### src/rtl/apb_seq_cpu.sv
// apb_seq_cpu -- parametrised command-sequencer CPU for the APB peripheral
// subsystem. Fetches instruction words from a program memory with one cycle
// of read latency and dispatches WRITE/READ commands to the APB master. Adds
// read-data capture, JUMP, a counted loop (SETCNT/DJNZ), transfer timeout,
// slave-error detection and an error code.
//
// Ports:
//   CCLK, CPURESET        clock, asynchronous active-high reset
//   RUN                   level, allows instruction fetch (pause/resume)
//   imem_en/imem_addr     program memory read request (one cycle, in FETCH)
//   imem_rdata            instruction word, valid the cycle after imem_en
//   APBMASTERENABLE       transfer request to the APB master
//   CPUSEL/addr/data/wr   one-hot select, address, write data, direction
//   CPUPREADY/rdata/slverr transfer completion, read data, slave error
//   last_rdata            data of the most recent completed READ
//   CPUDONE               high in IDLE, HALTED and ERROR
//   err_code              0 none, 1 illegal opcode/select, 2 slave error, 3 timeout
//
// Instruction word, MSB first: opcode[3:0], sel[SEL_W-1:0],
// paddr[PADDR_W-1:0], pdata[PDATA_W-1:0].

module apb_seq_cpu #(
  parameter int NUM_PERIPH = 4,
  parameter int PADDR_W    = 8,
  parameter int PDATA_W    = 32,
  parameter int PC_W       = 8,
  parameter int CNT_W      = 16,
  parameter int TIMEOUT    = 255,
  localparam int SEL_W     = (NUM_PERIPH > 1) ? $clog2(NUM_PERIPH) : 1,
  localparam int INSTR_W   = 4 + SEL_W + PADDR_W + PDATA_W
) (
  input  logic                  CCLK,
  input  logic                  CPURESET,
  input  logic                  RUN,
  output logic                  imem_en,
  output logic [PC_W-1:0]       imem_addr,
  input  logic [INSTR_W-1:0]    imem_rdata,
  output logic                  APBMASTERENABLE,
  output logic [NUM_PERIPH-1:0] CPUSEL,
  output logic [PADDR_W-1:0]    addr,
  output logic [PDATA_W-1:0]    data,
  output logic                  wr,
  input  logic                  CPUPREADY,
  input  logic [PDATA_W-1:0]    rdata,
  input  logic                  slverr,
  output logic [PDATA_W-1:0]    last_rdata,
  output logic                  CPUDONE,
  output logic [1:0]            err_code
);

  localparam int TO_W = $clog2(TIMEOUT + 1);

  localparam logic [3:0] OP_NOP    = 4'd0;
  localparam logic [3:0] OP_WRITE  = 4'd1;
  localparam logic [3:0] OP_READ   = 4'd2;
  localparam logic [3:0] OP_JUMP   = 4'd3;
  localparam logic [3:0] OP_SETCNT = 4'd4;
  localparam logic [3:0] OP_DJNZ   = 4'd5;
  localparam logic [3:0] OP_HALT   = 4'd7;

  typedef enum logic [2:0] {
    S_IDLE, S_FETCH, S_DECODE, S_EXEC, S_ACCESS, S_HALTED, S_ERROR
  } state_t;

  state_t               state_q, state_d;
  logic [PC_W-1:0]      pc;
  logic [CNT_W-1:0]     cnt;
  logic [INSTR_W-1:0]   ir;
  logic [TO_W-1:0]      tcnt;

  logic [3:0]           ir_op;
  logic [SEL_W-1:0]     ir_sel;
  logic [PADDR_W-1:0]   ir_paddr;
  logic [PDATA_W-1:0]   ir_pdata;
  logic                 sel_ok;
  logic                 is_xfer;
  logic                 timeout_hit;

  assign ir_op    = ir[INSTR_W-1 -: 4];
  assign ir_sel   = ir[PADDR_W+PDATA_W +: SEL_W];
  assign ir_paddr = ir[PDATA_W +: PADDR_W];
  assign ir_pdata = ir[PDATA_W-1:0];

  // A select field can encode more peripherals than exist when NUM_PERIPH
  // is not a power of two; those encodings are treated as illegal.
  assign sel_ok      = (32'(ir_sel) < 32'(NUM_PERIPH));
  assign is_xfer     = (ir_op == OP_WRITE) || (ir_op == OP_READ);
  // Fires on the TIMEOUT-th ACCESS cycle without CPUPREADY.
  assign timeout_hit = (tcnt == TO_W'(TIMEOUT - 1));

  // State register
  always_ff @(posedge CCLK or posedge CPURESET) begin
    if (CPURESET) state_q <= S_IDLE;
    else          state_q <= state_d;
  end

  // Next-state logic
  always_comb begin
    state_d = state_q;
    case (state_q)
      S_IDLE:   if (RUN) state_d = S_FETCH;
      S_FETCH:  state_d = RUN ? S_DECODE : S_IDLE;
      S_DECODE: state_d = S_EXEC;
      S_EXEC: begin
        case (ir_op)
          OP_NOP, OP_JUMP, OP_SETCNT, OP_DJNZ: state_d = S_FETCH;
          OP_WRITE, OP_READ: state_d = sel_ok ? S_ACCESS : S_ERROR;
          OP_HALT:  state_d = S_HALTED;
          default:  state_d = S_ERROR;
        endcase
      end
      S_ACCESS: begin
        if (CPUPREADY)        state_d = slverr ? S_ERROR : S_FETCH;
        else if (timeout_hit) state_d = S_ERROR;
      end
      S_HALTED: state_d = S_HALTED;
      S_ERROR:  state_d = S_ERROR;
      default:  state_d = S_IDLE;
    endcase
  end

  // Outputs decoded from the current state
  always_comb begin
    imem_en   = (state_q == S_FETCH) && RUN;
    imem_addr = pc;
    CPUDONE   = (state_q == S_IDLE) || (state_q == S_HALTED) || (state_q == S_ERROR);
  end

  // Program counter, loop counter, instruction register and transfer outputs
  always_ff @(posedge CCLK or posedge CPURESET) begin
    if (CPURESET) begin
      pc              <= '0;
      cnt             <= '0;
      ir              <= '0;
      tcnt            <= '0;
      APBMASTERENABLE <= 1'b0;
      CPUSEL          <= '0;
      addr            <= '0;
      data            <= '0;
      wr              <= 1'b0;
      last_rdata      <= '0;
      err_code        <= 2'd0;
    end else begin
      case (state_q)
        S_DECODE: ir <= imem_rdata;
        S_EXEC: begin
          case (ir_op)
            OP_NOP:    pc <= pc + 1'b1;
            OP_JUMP:   pc <= ir_pdata[PC_W-1:0];
            OP_SETCNT: begin
              cnt <= ir_pdata[CNT_W-1:0];
              pc  <= pc + 1'b1;
            end
            OP_DJNZ: begin
              // A zero count falls through without wrapping the counter.
              if (cnt != '0) begin
                cnt <= cnt - 1'b1;
                pc  <= ir_pdata[PC_W-1:0];
              end else begin
                pc  <= pc + 1'b1;
              end
            end
            OP_WRITE, OP_READ: begin
              if (sel_ok) begin
                CPUSEL          <= NUM_PERIPH'(1) << ir_sel;
                addr            <= ir_paddr;
                data            <= ir_pdata;
                wr              <= (ir_op == OP_WRITE);
                APBMASTERENABLE <= 1'b1;
                tcnt            <= '0;
              end else begin
                err_code <= 2'd1;
              end
            end
            OP_HALT: ;
            default: err_code <= 2'd1;
          endcase
        end
        S_ACCESS: begin
          if (CPUPREADY) begin
            APBMASTERENABLE <= 1'b0;
            CPUSEL          <= '0;
            pc              <= pc + 1'b1;
            if (!wr)    last_rdata <= rdata;
            if (slverr) err_code   <= 2'd2;
          end else if (timeout_hit) begin
            APBMASTERENABLE <= 1'b0;
            CPUSEL          <= '0;
            err_code        <= 2'd3;
          end else begin
            tcnt <= tcnt + 1'b1;
          end
        end
        default: ;
      endcase
    end
  end

endmodule
### config.mk
export PLATFORM = ihp-sg13g2
export DESIGN_NAME = apb_seq_cpu
export DESIGN_NICKNAME = d
export VERILOG_FILES = /design/src/rtl/apb_seq_cpu.sv
export SDC_FILE = /design/constraint.sdc
export NUM_CORES = 1
export LEC_CHECK = 0
export BUFFER_PORTS_ARGS = -buffer_cell sg13g2_buf_4
export CAP_MARGIN = 20
export CORE_MARGIN = 20
export CORE_UTILIZATION = 45
export CTS_CLUSTER_DIAMETER = 40
export CTS_CLUSTER_SIZE = 5
export DETAILED_ROUTE_END_ITERATION = 8
export PLACE_DENSITY = 0.81
export SYNTH_ARGS = -nofsm -noshare
export SYNTH_HDL_FRONTEND = slang
export SYNTH_SLANG_ARGS = --single-unit
### constraint.sdc
create_clock -name CCLK -period 10.25 [get_ports CCLK]
set_clock_uncertainty 0.2 [all_clocks]
set_input_delay 1.025 -clock CCLK [delete_from_list [all_inputs] [get_ports CCLK]]
set_output_delay 1.025 -clock CCLK [all_outputs]
set_load 0.05 [all_outputs]
Yosys cells after proc, flatten, opt, wreduce, memory -nomap -nowiden
Cells that the tools add are included.
{"block": "word_totals", "regBits": 161, "in_bits": 83, "output_inout_bits": 90, "word_cells": 90}
{"block": "op_classes", "add_sub_neg": 3, "eq_ne": 23, "n_shift": 1, "n_mux": 30, "n_bitwise": 1, "n_reduce_logical": 20}
{"operator": "8-bit 2-to-1 mux", "n": 5}
{"operator": "16-bit one-hot mux with 2 select lines", "n": 1}
{"operator": "8-bit one-hot mux with 2 select lines", "n": 2}
{"operator": "8-bit one-hot mux with 3 select lines", "n": 1}
{"operator": "3-bit one-hot mux with 7 select lines", "n": 1}
{"operator": "8-bit by 1-bit adder with 8-bit output, second input constant", "n": 2}
{"operator": "16-bit 2-to-1 mux", "n": 1}
{"operator": "16-bit nonzero test", "n": 1}
{"operator": "16-bit by 1-bit subtractor with 16-bit output, second input constant", "n": 1}
{"operator": "2-bit != test, second input constant", "n": 7}
{"operator": "4-bit by 3-bit equality test with 1-bit output, second input constant", "n": 3}
{"operator": "3-bit 2-to-1 mux", "n": 4}
{"operator": "4-bit 2-to-1 mux", "n": 3}
{"operator": "3-bit AND reduction", "n": 4}
{"operator": "2-bit 2-to-1 mux", "n": 5}
{"operator": "3-bit equality test, second input constant", "n": 3}
{"operator": "3-bit one-hot mux with 3 select lines", "n": 1}
{"operator": "4-bit by 2-bit equality test with 1-bit output, second input constant", "n": 2}
{"operator": "8-bit equality test, second input constant", "n": 1}
{"operator": "4-bit one-hot mux with 2 select lines", "n": 1}
{"operator": "4-bit AND reduction", "n": 2}
{"operator": "7-bit OR reduction", "n": 1}
{"operator": "3-bit by 2-bit equality test with 1-bit output, second input constant", "n": 2}
{"operator": "3-bit != test, second input constant", "n": 2}
{"operator": "16 further kinds", "n": 22}

Longest topological paths before layout
{"block": "depth", "word_depth": 4, "mapped_depth": 10, "mapped_depth_nobuf": 6}

Worst setup path before layout
OpenSTA, ideal clock, no wires.
{"block": "synth_path", "path_type": "input port to output port", "startpoint": "input port RUN", "endpoint": "output port imem_en", "arrival_time_ns": 1.274, "required_time_ns": 9.025, "setup_slack_ns": 7.751, "stages": 1, "n_path_buf": 0, "path_cell_list": "and3_1"}
{"block": "synth_between", "elab_chain_cells": 1}
{"element": "start: declaration", "line_no": "34", "rtl": "input logic RUN,"}
{"element": "1-bit logical AND", "line_no": "124", "rtl": "imem_en = (state_q == S_FETCH) && RUN;"}
{"element": "end: declaration", "line_no": "35", "rtl": "output logic imem_en,"}
No other way between the ends.

Final worst setup path
Ends and elaborated chain as after synthesis.

==> flow_metrics.tcl <==
set metrics [dict create \
    status "complete, but fails checks" \
    violations "fanout limit" \
    relSlewSlack 0.833 \
    grt_max_degree 17 \
    finalMaxSlewViolations 0 \
    rsz0062_at_grt "false" \
    gp_congestion 0.574 \
    metal3_length_microns 11600 \
    critPathMaxFanout 2 \
    rr_worst_depth 7 \
    crit_end "imem_en" \
    synth_cell_types 35 \
    timing.rr.end "imem_addr[1]" \
    grt_pass1_wl_microns 40200 \
    r2r-start "cnt[7]" \
    viasPerCell 6.38 \
    h-tree-depth 5 \
    drv_fanout 1 \
    cp.depth 3 \
    die_w_microns 209 \
    drt-initial-drc-count 268 \
    cpPeakStageDelay_ps 130 \
    cts_tree "done" \
    postCtsSetupBuffers 0 \
    hold_buffers 0 \
    path_class "input pin to primary output" \
    dieArea_sq_mm 0.0437 \
    final_common_cell "buf_4" \
    portBuffers 172 \
    drcViolationCount 0 \
    metal4_length_microns 654 \
    end_kind "primary output" \
    avgSynthCellArea_sq_um 21.9 \
    synthFlopType "dfrbpq_1" \
    fin_hold_ws_ps 86.2 \
    cts_root_buf "buf_8" \
    antenna_found_initial 0 \
    path_cells "buf_4 > and3_1 > buf_4" \
    fin_crit_sh 0.252 \
    p_leak_uw 0.807 \
    cp_num_buf_inv 2 \
    wire_per_inst_microns 31.3 \
    ys_warn_count 1 \
    track_usage 0.0796 \
    synth_top_area_cell "dfrbpq_1" \
    utilization 0.618 \
    yosys-top-cells-area "dfrbpq_1 61%, mux2_1 17%, o21ai_1 3.8%" \
    place_area_sq_mm 0.0154 \
    worstSetupStartpointType "input pin" \
    crit_arrival_ps 1350 \
    cpMaxStageDelayCell "and3_1" \
    totalWireLength_microns 26000 \
    postSynthCellCount 587 \
    synth_top_area_share 0.614 \
    tns_ps 0 \
    cts.path.max_buffers 3 \
    fp.coreArea_sq_mm 0.0274 \
    worstMarginPinSlew_ps 418 \
    antenna_cells 0 \
    netlist_area_sq_mm 0.0128 \
    dp_slack_ps 7440 \
    ff2ff_setup_slack_ps 7980 \
    cpMostUsedCell "buf_4" \
    cts.sinks 161 \
    num_rows 43 \
    first_pass_iters 4 \
    powerDensity_mw_per_mm2 172 \
    clkTransAtPathRegs_ps 20 \
    wl_metal2_microns 13700 \
    setup_violations 0 \
    vias 5291 \
    grt_pass1_vias 5534 \
    final_cell_mix "172 x buf_4, 161 x dfrbpq_1, 118 x mux2_1" \
    synth_seq_cells 161 \
    period_minus_slack_ps 2580 \
    drv_cap 0 \
    cts-resized-gates 0 \
    finalHoldViolCount 0 \
    taps 0 \
    ir_drop_v 0.00327 \
    die_h_microns 209 \
    synth_nets 670 \
    setup_ws_ps 7670 \
    io_pins 173 \
    stdcell_area_sq_mm 0.0169 \
    seq_area_frac_synth 0.614 \
    final_antenna_net_count 0 \
    fmax_ghz 0.388 \
    start_util 0.469 \
    overflow 0 \
    crit_family "buffers and inverters" \
    clock_latency_ps 370 \
    fin_nets 913 \
    worst_ep_required_time_ps 9030 \
    min-delay-path-class "flop to flop" \
    syn2layout_area_growth_pct 31.6 \
    layout-drive-gt1-share 0.275 \
    cts_buffers 49 \
    setup.worst_path.start "RUN" \
    hpwl_microns 20600 \
]
sequential cells by signal (all words and copies together), names as in the netlist, 2 cells and up:
name,count
ir,46
err_code,2
addr,8
state_q,3
tcnt,8
last_rdata,32
data,32
cnt,16
CPUSEL,4
imem_addr,8
worst register-to-register path, stage delays in order, from the launching register on:
cell and delay, ps:
dfrbpq_1 220, nor4_2 240, nand4_1 390, o21ai_1 470, nand2_2 200, buf_1 180, o21ai_1 150, a22oi_1 100
through the flow:
step                total power, uW  instances
finish                         2900        829
detailed placement             2250        779
floorplan                      1940        587
global route                   3020        829
CTS                            2920        829
global placement               2220        779
how the worst min path moves through the flow:
stage	from	to	slack [ps]	cells after the start
after floorplan	cnt[14]	cnt[14]	70	2
after global placement	CPUSEL[2]	CPUSEL[2]	80	2
after detailed placement	CPUSEL[2]	CPUSEL[2]	90	2
after CTS	CPUSEL[2]	CPUSEL[2]	90	2
after global routing	tcnt[4]	tcnt[4]	120	1
final	CPUSEL[2]	CPUSEL[2]	90	2
power breakdown:
part | internal (uW) | switching [uW]
combinational | 377 | 485
clock | 462 | 201
sequential | 1240 | 138
total | 2080 | 825
Yosys cell counts, types with 3 or more instances:
master      n
and2_1      9
inv_1      28
xnor2_1     5
nor3_1     10
nand2b_1    9
nor2_1     27
dfrbpq_1  161
nand2_1    24
a22oi_1    16
o21ai_1    54
a221oi_1    3
buf_1      12
nand3_1    16
mux2_1    118
or2_1       3
buf_2      21
nand3b_1    4
nor2b_1     5
a21o_1      5
nor4_1      4
a21oi_1    27
nand4_1    10
area by class of cell:
class                           count  area, sq um
Fill cell                        1301        10500
Sequential cell                   161         7890
Multi-Input combinational cell    361         4450
Timing Repair Buffer              229         2910
Clock buffer                       49         1500
Inverter                           28          152
Clock inverter                      1         5.44
cells by family after synthesis:
| family | synth area share |
|---|---|
| DFF | 0.614 |
| and+or+nand+nor | 0.0942 |
| muxes | 0.167 |
| AOI/OAI and AO/OA | 0.0790 |
| buffers and inverters | 0.0394 |
| xor gates and xnor gates | 0.00678 |
metal layers:
layer   global-route usage  part of all wire  vias up
Metal4             0.00120             0.025        2
Metal3               0.125              0.45      126
Metal2               0.200              0.53     2470
Metal5                   0           0.00035        -
Metal1                   -                 -     2693
Note: power is estimated with default switching activity, not from simulation.
